<file path="config.mk">
export PLATFORM = ihp-sg13g2
export DESIGN_NAME = adc_par_reader
export DESIGN_NICKNAME = d
export VERILOG_FILES = /design/src/rtl/adc_par_reader.sv
export SDC_FILE = /design/constraint.sdc
export NUM_CORES = 1
export LEC_CHECK = 0
export BUFFER_PORTS_ARGS = -buffer_cell sg13g2_buf_2
export CAP_MARGIN = 20
export CORE_ASPECT_RATIO = 0.75
export CORE_MARGIN = 22
export CORE_UTILIZATION = 37
export CTS_BUF_LIST = sg13g2_buf_8 sg13g2_buf_16
export CTS_CLUSTER_DIAMETER = 60
export DETAILED_ROUTE_END_ITERATION = 7
export MAX_ROUTING_LAYER = Metal4
export PLACE_DENSITY_LB_ADDON = 0.15
export SYNTH_ARGS = -nofsm -noshare
export SYNTH_HDL_FRONTEND = slang
export SYNTH_SLANG_ARGS = --single-unit
</file>
<file path="constraint.sdc">
create_clock -name clk -period 1.6 [get_ports clk]
set_clock_uncertainty 0.2 [all_clocks]
set_input_delay 0.24 -clock clk [delete_from_list [all_inputs] [get_ports clk]]
set_output_delay 0.24 -clock clk [all_outputs]
set_load 0.01 [all_outputs]
</file>
<file path="src/rtl/adc_par_reader.sv">
// ---------------------------------------------------------------------------------------------
// adc_par_reader
//   Read side of the 8-bit parallel ADC/DAC lab. Periodically starts a conversion on an 8-bit
//   parallel ADC (CONVSTn/CSn/RDn/BUSY handshake), waits for BUSY to drop, reads the bus and
//   presents the result as a one-cycle valid strobe plus an LED mirror.
//
//   Optional feature macro: ADC_AVG_EN
//     defined   : output is the truncated mean of the last four captured samples
//                 (history starts zero-filled, so the first three results ramp up)
//     undefined : output is the raw captured sample, no history logic is built
//
// Ports
//   clk           in   system clock
//   rst           in   asynchronous, active-low reset
//   adc_busy      in   ADC BUSY, active-high during conversion, asynchronous to clk
//   adc_d         in   ADC parallel data bus [7:0]
//   adc_convstn   out  conversion start, active-low
//   adc_csn       out  chip select, active-low
//   adc_rdn       out  read strobe, active-low
//   sample_data   out  last accepted sample [7:0]
//   sample_valid  out  one-cycle pulse when sample_data updates
//   led_out       out  copy of sample_data [7:0]
//   timeout_err   out  sticky: BUSY never dropped within BUSY_TIMEOUT cycles
//
// All timing parameters must lie in 1..1023 (10-bit phase counter).
// ---------------------------------------------------------------------------------------------
module adc_par_reader #(
   parameter int unsigned GAP_CYC      = 200,
   parameter int unsigned CONV_CYC     = 20,
   parameter int unsigned RD_CYC       = 30,
   parameter int unsigned BUSY_MIN     = 4,
   parameter int unsigned BUSY_TIMEOUT = 1000
) (
   input  logic       clk,
   input  logic       rst,
   input  logic       adc_busy,
   input  logic [7:0] adc_d,
   output logic       adc_convstn,
   output logic       adc_csn,
   output logic       adc_rdn,
   output logic [7:0] sample_data,
   output logic       sample_valid,
   output logic [7:0] led_out,
   output logic       timeout_err
);

   localparam logic [9:0] GapLast     = 10'(GAP_CYC - 1);
   localparam logic [9:0] ConvLast    = 10'(CONV_CYC - 1);
   localparam logic [9:0] RdLast      = 10'(RD_CYC - 1);
   localparam logic [9:0] BusyMinLast = 10'(BUSY_MIN - 1);
   localparam logic [9:0] TimeoutLast = 10'(BUSY_TIMEOUT - 1);

   typedef enum logic [2:0] {
      StGap,
      StConvst,
      StWaitBusy,
      StRead,
      StDone
   } state_e;

   state_e     state;
   logic [9:0] cnt;
   logic       busy_meta;
   logic       busy_s;
   logic       capture;
   logic [7:0] result;

   // BUSY is asynchronous; reset to "busy" so nothing is read before the sync settles
   always_ff @(posedge clk or negedge rst) begin
      if (!rst) begin
         busy_meta <= 1'b1;
         busy_s    <= 1'b1;
      end else begin
         busy_meta <= adc_busy;
         busy_s    <= busy_meta;
      end
   end

   // Data is sampled on the last RDn-low edge
   assign capture = (state == StRead) && (cnt == RdLast);

`ifdef ADC_AVG_EN
   logic [7:0] h0, h1, h2, h3;
   logic [9:0] sum;

   always_ff @(posedge clk or negedge rst) begin
      if (!rst) begin
         h0 <= 8'h00;
         h1 <= 8'h00;
         h2 <= 8'h00;
         h3 <= 8'h00;
      end else if (capture) begin
         h0 <= adc_d;
         h1 <= h0;
         h2 <= h1;
         h3 <= h2;
      end
   end

   // Evaluated in DONE, so the newest sample is already in h0
   assign sum    = 10'(h0) + 10'(h1) + 10'(h2) + 10'(h3);
   assign result = sum[9:2];
`else
   logic [7:0] raw;

   always_ff @(posedge clk or negedge rst) begin
      if (!rst) begin
         raw <= 8'h00;
      end else if (capture) begin
         raw <= adc_d;
      end
   end

   assign result = raw;
`endif

   // Sequencer; every strobe is registered and changes on the transition edge
   always_ff @(posedge clk or negedge rst) begin
      if (!rst) begin
         state        <= StGap;
         cnt          <= 10'd0;
         adc_convstn  <= 1'b1;
         adc_csn      <= 1'b1;
         adc_rdn      <= 1'b1;
         sample_data  <= 8'h00;
         sample_valid <= 1'b0;
         led_out      <= 8'h00;
         timeout_err  <= 1'b0;
      end else begin
         sample_valid <= 1'b0;
         cnt          <= cnt + 10'd1;
         case (state)
            StGap: begin
               if (cnt == GapLast) begin
                  state       <= StConvst;
                  cnt         <= 10'd0;
                  adc_csn     <= 1'b0;
                  adc_convstn <= 1'b0;
               end
            end
            StConvst: begin
               if (cnt == ConvLast) begin
                  state       <= StWaitBusy;
                  cnt         <= 10'd0;
                  adc_convstn <= 1'b1;
               end
            end
            StWaitBusy: begin
               // Early low BUSY is ignored: it may predate the rise or still be in the sync
               if ((cnt >= BusyMinLast) && !busy_s) begin
                  state   <= StRead;
                  cnt     <= 10'd0;
                  adc_rdn <= 1'b0;
               end else if (cnt == TimeoutLast) begin
                  state       <= StGap;
                  cnt         <= 10'd0;
                  adc_csn     <= 1'b1;
                  timeout_err <= 1'b1;
               end
            end
            StRead: begin
               if (cnt == RdLast) begin
                  state   <= StDone;
                  cnt     <= 10'd0;
                  adc_rdn <= 1'b1;
                  adc_csn <= 1'b1;
               end
            end
            StDone: begin
               state        <= StGap;
               cnt          <= 10'd0;
               sample_data  <= result;
               led_out      <= result;
               sample_valid <= 1'b1;
            end
            default: begin
               state       <= StGap;
               cnt         <= 10'd0;
               adc_convstn <= 1'b1;
               adc_csn     <= 1'b1;
               adc_rdn     <= 1'b1;
            end
         endcase
      end
   end

endmodule

</file>
<file path="ihp-sg13g2_excerpts/config.mk">
# Some lines of ihp-sg13g2/config.mk
# A value set with ?= is a default, which the design's own settings replace.
export DONT_USE_CELLS += \
sg13g2_lgcp_1 \
sg13g2_sighold \
sg13g2_slgcp_1 \
sg13g2_dfrbp_2
export IO_PLACER_V ?= Metal2
export IO_PLACER_H ?= Metal3
export CORE_MARGIN ?= 17.5
export PLACE_DENSITY ?= 0.65
export MIN_ROUTING_LAYER    ?= Metal2
export MAX_ROUTING_LAYER    ?= Metal5
</file>
<file path="ihp-sg13g2_excerpts/tech.lef">
# Some lines of ihp-sg13g2/lef/sg13g2_tech.lef
LAYER Metal1
  TYPE ROUTING ;
  DIRECTION HORIZONTAL ;
  PITCH 0.42 ;
  WIDTH 0.16 ;
END Metal1
LAYER Metal2
  TYPE ROUTING ;
  DIRECTION VERTICAL ;
  PITCH 0.48 ;
  WIDTH 0.20 ;
END Metal2
LAYER Metal3
  TYPE ROUTING ;
  DIRECTION HORIZONTAL ;
  PITCH 0.42 ;
  WIDTH 0.20 ;
END Metal3
LAYER Metal4
  TYPE ROUTING ;
  DIRECTION VERTICAL ;
  PITCH 0.48 ;
  WIDTH 0.20 ;
END Metal4
LAYER Metal5
  TYPE ROUTING ;
  DIRECTION HORIZONTAL ;
  PITCH 0.42 ;
  WIDTH 0.20 ;
END Metal5
# Some lines of ihp-sg13g2/lef/sg13g2_stdcell.lef
SITE CoreSite
  CLASS CORE ;
  SIZE 0.48 BY 3.78 ;
END CoreSite
</file>
<file path="ihp-sg13g2_excerpts/setRC.tcl">
# Some lines of ihp-sg13g2/setRC.tcl
# Resistance in kohm and capacitance in pF, per um of wire. Final timing uses extracted values instead.
set_layer_rc -layer Metal2 -resistance 2.53519E-03 -capacitance 1.69121E-04
set_layer_rc -layer Metal3 -resistance 1.54329E-03 -capacitance 1.82832E-04
set_layer_rc -layer Metal4 -resistance 6.31424E-04 -capacitance 1.66454E-04
set_layer_rc -layer Metal5 -resistance 6.84051E-04 -capacitance 8.57431E-05
set_wire_rc -signal -resistance 2.07259E-03 -capacitance 1.73072E-04
set_wire_rc -clock -resistance 2.48603E-03 -capacitance 1.44812E-04
</file>
<file path="ihp-sg13g2_excerpts/cells.lib">
/* An excerpt, not the whole library; the values are those that the flow read. It holds, for a
   selection of cell families, the type with the most total area after synthesis (run 1). Some cells
   of the worst setup path after layout (run 1) are included. Delay tables are given for some arcs
   of that path, cut to the rows and columns near its slews and loads. Other cells, attributes and
   tables are omitted. */
/* ihp-sg13g2/lib/sg13g2_stdcell_typ_1p20V_25C.lib */
library (sg13g2_stdcell_typ_1p20V_25C) {
  delay_model : table_lookup;
  capacitive_load_unit (1,pf);
  leakage_power_unit : "1pW";
  time_unit : "1ns";
  voltage_unit : "1V";
  input_threshold_pct_fall : 50;
  input_threshold_pct_rise : 50;
  nom_temperature : 25;
  nom_voltage : 1.2;
  output_threshold_pct_fall : 50;
  output_threshold_pct_rise : 50;
  slew_lower_threshold_pct_fall : 20;
  slew_lower_threshold_pct_rise : 20;
  slew_upper_threshold_pct_fall : 80;
  slew_upper_threshold_pct_rise : 80;
  operating_conditions (sg13g2_stdcell_typ_1p20V_25C) {
    process : 1;
    temperature : 25;
    voltage : 1.2;
  }
  lu_table_template (TIMING_DELAY_7x7ds1) {
    variable_1 : input_net_transition;
    variable_2 : total_output_net_capacitance;
  }
  cell (sg13g2_a21oi_1) {
    area : 9.072;
    cell_leakage_power : 114.477;
    pin (Y) {
      direction : "output";
      function : "!((A1*A2)+B1)";
      timing () {
        related_pin : "A1";
        timing_sense : negative_unate;
        timing_type : combinational;
        cell_fall (TIMING_DELAY_7x7ds1) {
          index_1 ("0.0186, 0.0966");
          index_2 ("0.0234, 0.039, 0.0648");
          values ( \
            "0.134277, 0.198303, 0.303911", \
            "0.176287, 0.240891, 0.346468" \
          );
        }
      }
    }
    pin (A1) {
      direction : "input";
      capacitance : 0.00301392;
    }
    pin (A2) {
      direction : "input";
      capacitance : 0.00304949;
    }
    pin (B1) {
      direction : "input";
      capacitance : 0.00287829;
    }
  }
  cell (sg13g2_buf_1) {
    area : 7.2576;
    pin (X) {
      direction : "output";
      function : "A";
      timing () {
        related_pin : "A";
        timing_sense : positive_unate;
        timing_type : combinational;
        cell_rise (TIMING_DELAY_7x7ds1) {
          index_1 ("0.0966, 0.174");
          index_2 ("0.001, 0.0234");
          values ( \
            "0.0829743, 0.149228", \
            "0.103788, 0.170779" \
          );
        }
      }
    }
    pin (A) {
      direction : "input";
      capacitance : 0.00226339;
    }
  }
  cell (sg13g2_dfrbpq_1) {
    area : 48.9888;
    cell_leakage_power : 510.516;
    pin (Q) {
      direction : "output";
      function : "IQ";
      timing () {
        related_pin : "CLK";
        timing_sense : non_unate;
        timing_type : rising_edge;
        cell_fall (TIMING_DELAY_7x7ds1) {
          index_1 ("0.0186, 0.0966");
          index_2 ("0.001, 0.0234");
          values ( \
            "0.154285, 0.209118", \
            "0.191894, 0.246853" \
          );
        }
      }
    }
    pin (CLK) {
      direction : "input";
      capacitance : 0.00276968;
    }
    pin (D) {
      direction : "input";
      capacitance : 0.00141962;
    }
    pin (RESET_B) {
      direction : "input";
      capacitance : 0.00508666;
    }
    ff (IQ,IQN) {
      clear : "RESET_B'";
      clocked_on : "CLK";
      next_state : "D";
    }
  }
  cell (sg13g2_mux2_1) {
    area : 18.144;
    cell_leakage_power : 246.339;
    pin (X) {
      direction : "output";
      function : "(!S*A0)+(S*A1)";
    }
    pin (A0) {
      direction : "input";
      capacitance : 0.00278055;
    }
    pin (A1) {
      direction : "input";
      capacitance : 0.00288461;
    }
    pin (S) {
      direction : "input";
      capacitance : 0.00505031;
    }
  }
  cell (sg13g2_nor2_1) {
    area : 7.2576;
    cell_leakage_power : 82.9235;
    pin (Y) {
      direction : "output";
      function : "!(A+B)";
      timing () {
        related_pin : "A";
        timing_sense : negative_unate;
        timing_type : combinational;
        cell_fall (TIMING_DELAY_7x7ds1) {
          index_1 ("0.0966, 0.174, 0.3294");
          index_2 ("0.001, 0.0234");
          values ( \
            "0.0514367, 0.123247", \
            "0.0665129, 0.158645", \
            "0.0866908, 0.21205" \
          );
        }
      }
    }
    pin (A) {
      direction : "input";
      capacitance : 0.00304068;
    }
    pin (B) {
      direction : "input";
      capacitance : 0.00291906;
    }
  }
  cell (sg13g2_nor3_1) {
    area : 9.072;
    pin (Y) {
      direction : "output";
      function : "!(A+B+C)";
      timing () {
        related_pin : "C";
        timing_sense : negative_unate;
        timing_type : combinational;
        cell_rise (TIMING_DELAY_7x7ds1) {
          index_1 ("0.0186, 0.0966, 0.174, 0.3294");
          index_2 ("0.001, 0.0234, 0.039");
          values ( \
            "0.05497, 0.255903, 0.392517", \
            "0.079928, 0.28532, 0.42247", \
            "0.0963977, 0.315647, 0.452484", \
            "0.11943, 0.375461, 0.516709" \
          );
        }
      }
    }
    pin (A) {
      direction : "input";
      capacitance : 0.00301098;
    }
    pin (B) {
      direction : "input";
      capacitance : 0.00302226;
    }
    pin (C) {
      direction : "input";
      capacitance : 0.00289876;
    }
  }
  cell (sg13g2_nor4_2) {
    area : 21.7728;
    pin (Y) {
      direction : "output";
      function : "!(A+B+C+D)";
      timing () {
        related_pin : "D";
        timing_sense : negative_unate;
        timing_type : combinational;
        cell_rise (TIMING_DELAY_7x7ds1) {
          index_1 ("0.0186, 0.0966, 0.174");
          index_2 ("0.001, 0.0468");
          values ( \
            "0.0622659, 0.339914", \
            "0.0865372, 0.365531", \
            "0.10441, 0.392836" \
          );
        }
      }
    }
    pin (A) {
      direction : "input";
      capacitance : 0.00575888;
    }
    pin (B) {
      direction : "input";
      capacitance : 0.00571716;
    }
    pin (C) {
      direction : "input";
      capacitance : 0.00567206;
    }
    pin (D) {
      direction : "input";
      capacitance : 0.00553397;
    }
  }
  cell (sg13g2_or3_2) {
    area : 14.5152;
    pin (X) {
      direction : "output";
      function : "(A+B+C)";
      timing () {
        related_pin : "A";
        timing_sense : positive_unate;
        timing_type : combinational;
        cell_fall (TIMING_DELAY_7x7ds1) {
          index_1 ("0.0186, 0.0966");
          index_2 ("0.001, 0.0468");
          values ( \
            "0.167108, 0.257825", \
            "0.194383, 0.285691" \
          );
        }
      }
    }
    pin (A) {
      direction : "input";
      capacitance : 0.00258569;
    }
    pin (B) {
      direction : "input";
      capacitance : 0.00252154;
    }
    pin (C) {
      direction : "input";
      capacitance : 0.00239671;
    }
  }
}
</file>
# Yosys cells after proc, flatten, opt, wreduce, memory -nomap -nowiden
# Cells that the tools add are included.
op_classes:
  add_sub_neg: 1
  n_bitwise: 4
  order_cmp: 1
  n_reduce_logical: 12
  mux: 22
  n_eq_ne: 15
op_table:
  columns: ["op", "count"]
  rows:
  - ["$mux 10", 5]
  - ["$pmux 10 s4", 1]
  - ["$eq 10x5->1 const B", 2]
  - ["$mux 3", 5]
  - ["$pmux 3 s4", 1]
  - ["$add 10x1->10 const B", 1]
  - ["$eq 10x10->1 const B", 1]
  - ["$eq 10x8->1 const B", 1]
  - ["$ge 10x2->1 const B", 1]
  - ["$ne 2x2->1 const B", 5]
  - ["$reduce_and 3->1", 3]
  - ["$mux 1", 7]
  - ["$eq 3x2->1 const B", 2]
  - ["$pmux 1 s3", 2]
  - ["$reduce_or 3->1", 2]
  - ["$reduce_and 5->1", 1]
  - ["$not 1->1", 4]
  - ["$pmux 1 s4", 1]
  - ["$reduce_and 4->1", 1]
  - ["$eq 3x1->1 const B", 1]
  - ["$eq 3x3->1 const B", 1]
  - ["$logic_not 3->1", 1]
  - ["$ne 3x3->1 const B", 1]
  - ["$logic_and 1x1->1", 2]
  - ["other kinds (3)", 3]
word_totals:
  reg_bits: 36
  word_cells: 66

# Logic depth before layout (Yosys ltp)
# Gate-level depths: netlist (run 1).
logic_depth:
  depth_word: 4
  depth_mapped: 5
  depth_no_buf: 5

# Least setup slack after synthesis (run 1)
# No wires, ideal clock.
synth_timing:
  kind: "register to register"
  from: "reg cnt[8]"
  to: "reg raw[0]"
  stages_incl_launch_ff: 6
  path_buffers: 1
  required_ns: 1.278
  period_less_slack_ns: 1.319
  path_slack_ns: 0.281
  t_arrival_ns: 0.997
  cell_sequence: "dfrbpq_1 -> or3_2 -> nor4_2 -> and4_1 -> buf_4 -> mux2_1"
synth_via:
  elab_chain_len: 2
synth_lines:
  columns: ["item", "line", "source"]
  rows:
  - ["start, declared", "62", "logic [9:0] cnt;"]
  - ["start signal, assigned", "131", "cnt <= cnt + 10'd1;"]
  - ["$eq 10x5->1", "80", "assign capture = (state == StRead) && (cnt == RdLast);"]
  - ["$logic_and 1x1->1", "80", null]
  - ["end signal, assigned", "108", "raw <= 8'h00;"]
  - ["end signal, assigned", "110", "raw <= adc_d;"]
  - ["end, declared", "104", "logic [7:0] raw;"]
# No other way between the ends.
# A chain may end at the register's enable or synchronous reset.

# Final worst setup path (run 1)
layout_timing:
  from: "reg cnt[8]"
  to: "reg cnt[2]"
layout_via:
  elab_chain_len: 4
layout_lines:
  columns: ["item", "line", "source"]
  rows:
  - ["$ge 10x2->1 / $eq 10x10->1 (equally long branches)", "150, 154", null]
  - ["$logic_and 1x1->1 / $mux 10 (equally long branches)", "150, 154", null]
  - ["$mux 10", "150", "if ((cnt >= BusyMinLast) && !busy_s) begin"]
  - ["$pmux 10 s4 *", "132", "case (state)"]
# Mark *: on every way between the ends. The rest lies on a longest branch, timed or not.

# Use of the excerpt's cells after synthesis (run 1)
synth_cells_by_type:
  columns: ["lib_cell", "count", "area_um2"]
  rows:
  - ["dfrbpq_1", 36, 1763.6]
  - ["mux2_1", 16, 290.3]
  - ["nor2_1", 15, 108.9]
  - ["a21oi_1", 10, 90.7]
  - ["buf_1", 10, 72.6]
  - ["nor4_2", 2, 43.5]
  - ["nor3_1", 4, 36.3]
  - ["or3_2", 2, 29.0]
  - ["types not in the excerpt (21)", 65, 665.8]
  - ["total", 160, 3100.8]

# Worst setup path after layout (run 1), arc by arc
# Loads are pin plus wire capacitance. Wire resistance can move a delay away from a plain table lookup.
layout_launch:
  kind: "register to register"
  launch_clock_arrival_ns: 0.1699
layout_arcs:
  columns: ["lib_cell", "arc", "edges", "input_wire_delay_ns", "input_transition_ns", "fanout", "output_load_pF", "arc_delay_ns"]
  rows:
  - ["dfrbpq_1", "CLK->Q", "rise->fall", 0.0000, 0.0287, 5, 0.0223, 0.2111]
  - ["or3_2", "A->X", "fall->fall", 0.0002, 0.0760, 1, 0.0077, 0.2005]
  - ["nor4_2", "D->Y", "fall->rise", 0.0001, 0.0477, 2, 0.0125, 0.1412]
  - ["buf_1", "A->X", "rise->rise", 0.0002, 0.1645, 4, 0.0142, 0.1407]
  - ["a21oi_1", "A1->Y", "rise->fall", 0.0001, 0.0687, 5, 0.0251, 0.1681]
  - ["nor3_1", "C->Y", "fall->rise", 0.0002, 0.1594, 2, 0.0115, 0.1947]
  - ["nor2_1", "A->Y", "rise->fall", 0.0002, 0.1886, 1, 0.0044, 0.0828]
layout_capture:
  t_arrival_ns: 1.3101
  required_ns: 1.4427
  path_slack_ns: 0.1326

==> results.ini, run 1 <==
[cells_and_area]
drive_gt1_frac = 0.216
fin_cells = 208
final_cell_area_um2 = 3660
area_delta_synth_final_pct = 17.9
n_antenna_cell = 0
mostFrequentLayoutCell = dfrbpq_1
nets = 217
layout_common_cells = dfrbpq_1, buf_2, mux2_1
fillers = 485

[detailed_routing]
wl_per_cell_um = 25.9
drc = 0
wl_metal3_mm = 2.60
wl_mm = 5.39
drt_iter0_drc = 54
drtAntennaViolNets = 0
metal2_length_mm = 2.72
vias = 1252
highest_layer = Metal4
route.metal4.wl_um = 63
first_pass_iters = 4
vias_per_cell = 6.02

[placement]
post_dp_cell_area_um2 = 3390
dp_hpwl_mm = 4.18
place_congestion = 0.656
portBuffers = 31
dp.cells = 193

[timing]
min_period_over_period = 0.917
finalMaxSlewViolations = 0
tightest_slew_ps = 282
fmax_ghz = 0.681
hold_violations = 0
grt_setup_unrepaired = no
slew_headroom = 0.887
tns_ps = 0
setup_violations = 0
drv_fanout = 0
period_needed_ps = 1470

[outcome]
outcome = finished, final reports clean

[cts]
clockRootBuffer = buf_8
cts-buffers-inserted = 9
htree_levels = 3
cts_setup_buffers = 0
tritoncts = built
clock_path_buffers = 2
clock_sinks = 36
insertion_delay_ps = 170
clk_pin_slew_ps = 30

[power_and_ir_drop]
powerDensity_nw_per_um2 = 519
p_leak_uw = 0.287
peakVddDrop_mv = 7.20

[floorplan]
die_w_um = 150
initial_core_util = 0.388
die_area_um2 = 18500
die_h_um = 123
ios = 32
rows = 20
num_tap_cells = 0
core_um2 = 7980

[synthesis]
synthSimpleGateAreaFrac = 0.180
synth_comb_area_leader = simple AND/OR/NAND/NOR gates
syn_inst = 160
synth-seq-cells = 36
synth_cell_types = 29
synthMuxAreaShare = 0.0936
syn-cell-area_um2 = 3100
yosys_warnings = 1
synth_compound_area_frac = 0.0696
yosysSeqAreaShare = 0.569
syn_nets = 171
avgSynthCellArea_um2 = 19.4
synth_xor_area_frac = 0.0421

[grt]
antenna_found_initial = 0
gr-total-overflow = 0
grt_max_degree = 9
grt_pass1_vias = 1363
grt_usage = 0.0608
grt_pass1_wl_mm = 8.73

[critical_path]
worstPathRequired_ps = 1440
critPathKind = reg2reg
arrival_ps = 1310
critPathCaptureType = flop
cp_slowest_cell = dfrbpq_1
cpPeakStageDelay_ps = 210
critPathMaxFanout = 5
path_delay_family = simple AND/OR/NAND/NOR gates
critPathBufInv = 1
start_kind = flop
path_cells = or3_2 > nor4_2 > buf_1 > a21oi_1 > nor3_1 > nor2_1

[run]
drv_cap = 0

[worst_hold_path]
hold_path.class = in2reg

[worst paths after layout]
path / startpoint / end / cells past startpoint / slack, ps
min: adc_d[3] / raw[3]$_DFFE_PN0P_ / 2 / 60
min reg2reg: timeout_err$_DFFE_PN0P_ / timeout_err$_DFFE_PN0P_ / 1 / 90
max in group asynchronous: rst / cnt[7]$_DFF_PN0_ / 2 / 780
min in group asynchronous: rst / cnt[5]$_DFF_PN0_ / 1 / 110
max: cnt[8]$_DFF_PN0_ / cnt[2]$_DFF_PN0_ / 6 / 130
max reg2reg: cnt[8]$_DFF_PN0_ / cnt[2]$_DFF_PN0_ / 6 / 130
[power breakdown]
group | switching [uW] | total (uW) | internal [uW]
clock network | 242 | 661 | 419
registers | 0.989 | 1210 | 1210
logic | 14.4 | 25.4 | 11.0
total | 257 | 1900 | 1640
[cells in the mapped netlist]
library cell | n | share of area
a21o_1 | 2 | 0.0082
a21oi_1 | 10 | 0.029
a221oi_1 | 3 | 0.014
a22oi_1 | 1 | 0.0035
and2_1 | 2 | 0.0059
and3_1 | 2 | 0.0082
and4_1 | 2 | 0.0094
buf_1 | 10 | 0.023
buf_4 | 1 | 0.0047
dfrbpq_1 | 36 | 0.57
inv_1 | 10 | 0.018
mux2_1 | 16 | 0.094
nand2_1 | 8 | 0.019
nand2b_1 | 3 | 0.0088
nand3_1 | 1 | 0.0029
nand3b_1 | 2 | 0.0082
nand4_1 | 3 | 0.011
nor2_1 | 15 | 0.035
nor2b_1 | 4 | 0.012
nor3_1 | 4 | 0.012
nor3_2 | 1 | 0.0053
nor4_1 | 2 | 0.0070
nor4_2 | 2 | 0.014
o21ai_1 | 5 | 0.015
or2_1 | 3 | 0.0088
or3_2 | 2 | 0.0094
or4_1 | 1 | 0.0047
xnor2_1 | 5 | 0.023
xor2_1 | 4 | 0.019
[cell families (layout without fill, tap and decap cells)]
logic type,count (synthesis),in the layout
simple gates,57,57
flops,36,36
compound gates,21,21
buf+inv,21,69
mux,16,16
xor+xnor,9,9
[registers in the layout, indices dropped and copies added, names as in the netlist]
| name | cells |
|---|---|
| raw | 8 |
| adc_convstn | 1 |
| cnt | 10 |
| adc_rdn | 1 |
| timeout_err | 1 |
| busy_meta | 1 |
| led_out | 8 |
| state | 3 |
| busy_s | 1 |
| sample_valid | 1 |
| adc_csn | 1 |
[metrics by stage]
step | worst slack, ps | total power, uW | hold slack (ps) | util
global route | 40.5 | 1950 | 42.6 | 0.458
finish | 133 | 1900 | 59.9 | 0.458
global placement | 169 | 1240 | -12.3 | 0.425
floorplan | 281 | 1220 | -16.4 | -
CTS | 149 | 1910 | 47.7 | 0.458
detailed placement | 168 | 1240 | -12.1 | 0.425
[layout make-up]
| type | count | area (um^2) | share of cell area |
|---|---|---|---|
| inverter | 10 | 54.4 | 0.0149 |
| sequential | 36 | 1760 | 0.482 |
| multi-input combinational | 103 | 1200 | 0.327 |
| clock inverter | 4 | 21.8 | 0.00596 |
| clock buffer | 9 | 212 | 0.0581 |
| timing repair buffer | 46 | 408 | 0.112 |
[worst reg2reg max path, stage by stage, from the launching register on]
cell and delay (ps):
dfrbpq_1 210, or3_2 200, nor4_2 140, buf_1 140
a21oi_1 170, nor3_1 190, nor2_1 80
[timing repair]
item	4_1_cts	5_1_grt
hold buffers	2	0
gates resized for setup	0	0
endpoints found under the hold margin	2	0
[per-layer routing]
metal / vias to the layer above / track usage
Metal2: 561 / 0.101
Metal3: 19 / 0.0766
Metal5: - / -
Metal4: 0 / 0.000246
Metal1: 672 / -
Power figures use the tool's default switching activity.
==> run 2, diff against run 1 <==
- PLACE_DENSITY: unset -> 0.57
- PLACE_DENSITY_LB_ADDON: 0.15 -> unset
==> results.ini, run 2 (synthesis gave the netlist of run 1 again) <==
[grt]
grt_max_degree = 9
antenna_found_initial = 0
grt_pass1_vias = 1307
grt_pass1_wl_mm = 8.48
use_metal4 = 0
gr-total-overflow = 0
busiest_layer = Metal2
grt_usage = 0.0587
grt_util_metal2 = 0.106
metal3_usage = 0.0676

[timing]
period_needed_ps = 1480
tightest_slew_ps = 266
hold_slack_ps = 63.1
drv_fanout = 0
fmax_ghz = 0.677
tns_ps = 0
grt_setup_unrepaired = no
setup_violations = 0
setup_slack_ps = 123
min_period_over_period = 0.923
finalMaxSlewViolations = 0
slew_headroom = 0.894
hold_violations = 0

[detailed_routing]
route.metal4.wl_um = 82
wl_per_cell_um = 25.9
drtAntennaViolNets = 0
metal2_length_mm = 2.92
vias_per_cell = 6.00
drt_iter0_drc = 122
drc = 0
first_pass_iters = 4
wl_mm = 5.38
vias = 1248
wl_metal3_mm = 2.39

[cts]
tritoncts = built
cts-buffers-inserted = 9
clock_path_buffers = 2
clockRootBuffer = buf_8
insertion_delay_ps = 170
clk_pin_slew_ps = 30
htree_levels = 3
clock_sinks = 36

[critical_path]
startpoint = cnt[8]$_DFF_PN0_
critPathMaxFanout = 5
r2r_start = cnt[8]$_DFF_PN0_
critPathKind = reg2reg
arrival_ps = 1330
worstPathRequired_ps = 1450
critPathCaptureType = flop
start_kind = flop

[floorplan]
die_h_um = 123
initial_core_util = 0.388
num_tap_cells = 0
ios = 32
core_um2 = 7980
die_area_um2 = 18500
rows = 20
die_w_um = 150

[placement]
portBuffers = 31
place_congestion = 0.646
dp_hpwl_mm = 4.20
dp_slack_ps = 120
post_dp_cell_area_um2 = 3380

[power_and_ir_drop]
peakVddDrop_mv = 3.84
powerDensity_nw_per_um2 = 517
p_leak_uw = 0.291

[cells_and_area]
mostFrequentLayoutCell = dfrbpq_1
layout_common_cells = dfrbpq_1, buf_2, mux2_1
fillers = 470
drive_gt1_frac = 0.226
final_cell_area_um2 = 3670
largestRegisters = cnt x10, led_out x8, raw x8
largest_reg_flops = 10
top_register = cnt
nets = 217
multi_input_area_um2 = 1200
n_antenna_cell = 0
area_delta_synth_final_pct = 18.2
seq_area_um2 = 1760

[outcome]
outcome = finished, final reports clean

[worst_hold_path]
hold_path.class = in2reg
hold_path.startpoint = adc_d[1]

[run]
drv_cap = 0

[run 2: cell types whose count changed in the layout (fill, tap and decap cells not counted)]
| cell | before | now |
|---|---|---|
| buf_1 | 13 | 11 |
| buf_2 | 31 | 32 |
| buf_4 | 0 | 1 |
[run 2: per-stage QoR]
step / std cells / power [uW] / utilization
global placement: 191 / 1240 / 0.424
floorplan: 160 / 1220 / -
detailed placement: 191 / 1240 / 0.424
finish: 208 / 1890 / 0.459
global route: 208 / 1930 / 0.459
CTS: 206 / 1910 / 0.457
[run 2: what timing repair did]
| item | in CTS | in global routing |
|---|---|---|
| gates resized for setup | 0 | 0 |
| endpoints found under the hold margin | 2 | 0 |
| hold buffers | 2 | 0 |
| endpoints found under the setup margin | 0 | 6 |
| setup buffers | 0 | 2 |
[run 2: power by group]
part | switching (uW) | total (uW) | internal [uW]
clock | 238 | 658 | 419
combinational | 14.2 | 25.2 | 11.0
sequential | 0.990 | 1210 | 1210
[run 2: layer usage]
layer,up-vias,part of all wire
Metal2,560,0.54
Metal4,0,0.015
Metal1,672,-
Metal5,-,0
Metal3,16,0.44
[run 2: layout make-up]
class / instances / area share
Clock inverter: 4 / 0.00594
Clock buffer: 9 / 0.0579
Sequential cell: 36 / 0.481
Timing Repair Buffer: 46 / 0.114
Inverter: 10 / 0.0149
Multi-Input combinational cell: 103 / 0.326
[run 2: worst max-delay path, cell delays in order (launching register included)]
cell and delay (ps):
dfrbpq_1 210, or4_1 250, nand3b_1 200, a221oi_1 210, buf_2 130, nand2b_1 80, and2_1 80
[run 2: path summary, 6_finish.rpt]
| path | endpoint | slack, ps | cells after the start |
|---|---|---|---|
| min in group asynchronous | busy_meta$_DFF_PN1_ | 120 | 1 |
| max in group asynchronous | raw[2]$_DFFE_PN0P_ | 770 | 2 |
| setup reg to reg | cnt[6]$_DFF_PN0_ | 120 | 6 |
| hold reg to reg | timeout_err$_DFFE_PN0P_ | 90 | 1 |
| setup / recovery | cnt[6]$_DFF_PN0_ | 120 | 6 |
| hold / removal | raw[1]$_DFFE_PN0P_ | 60 | 2 |
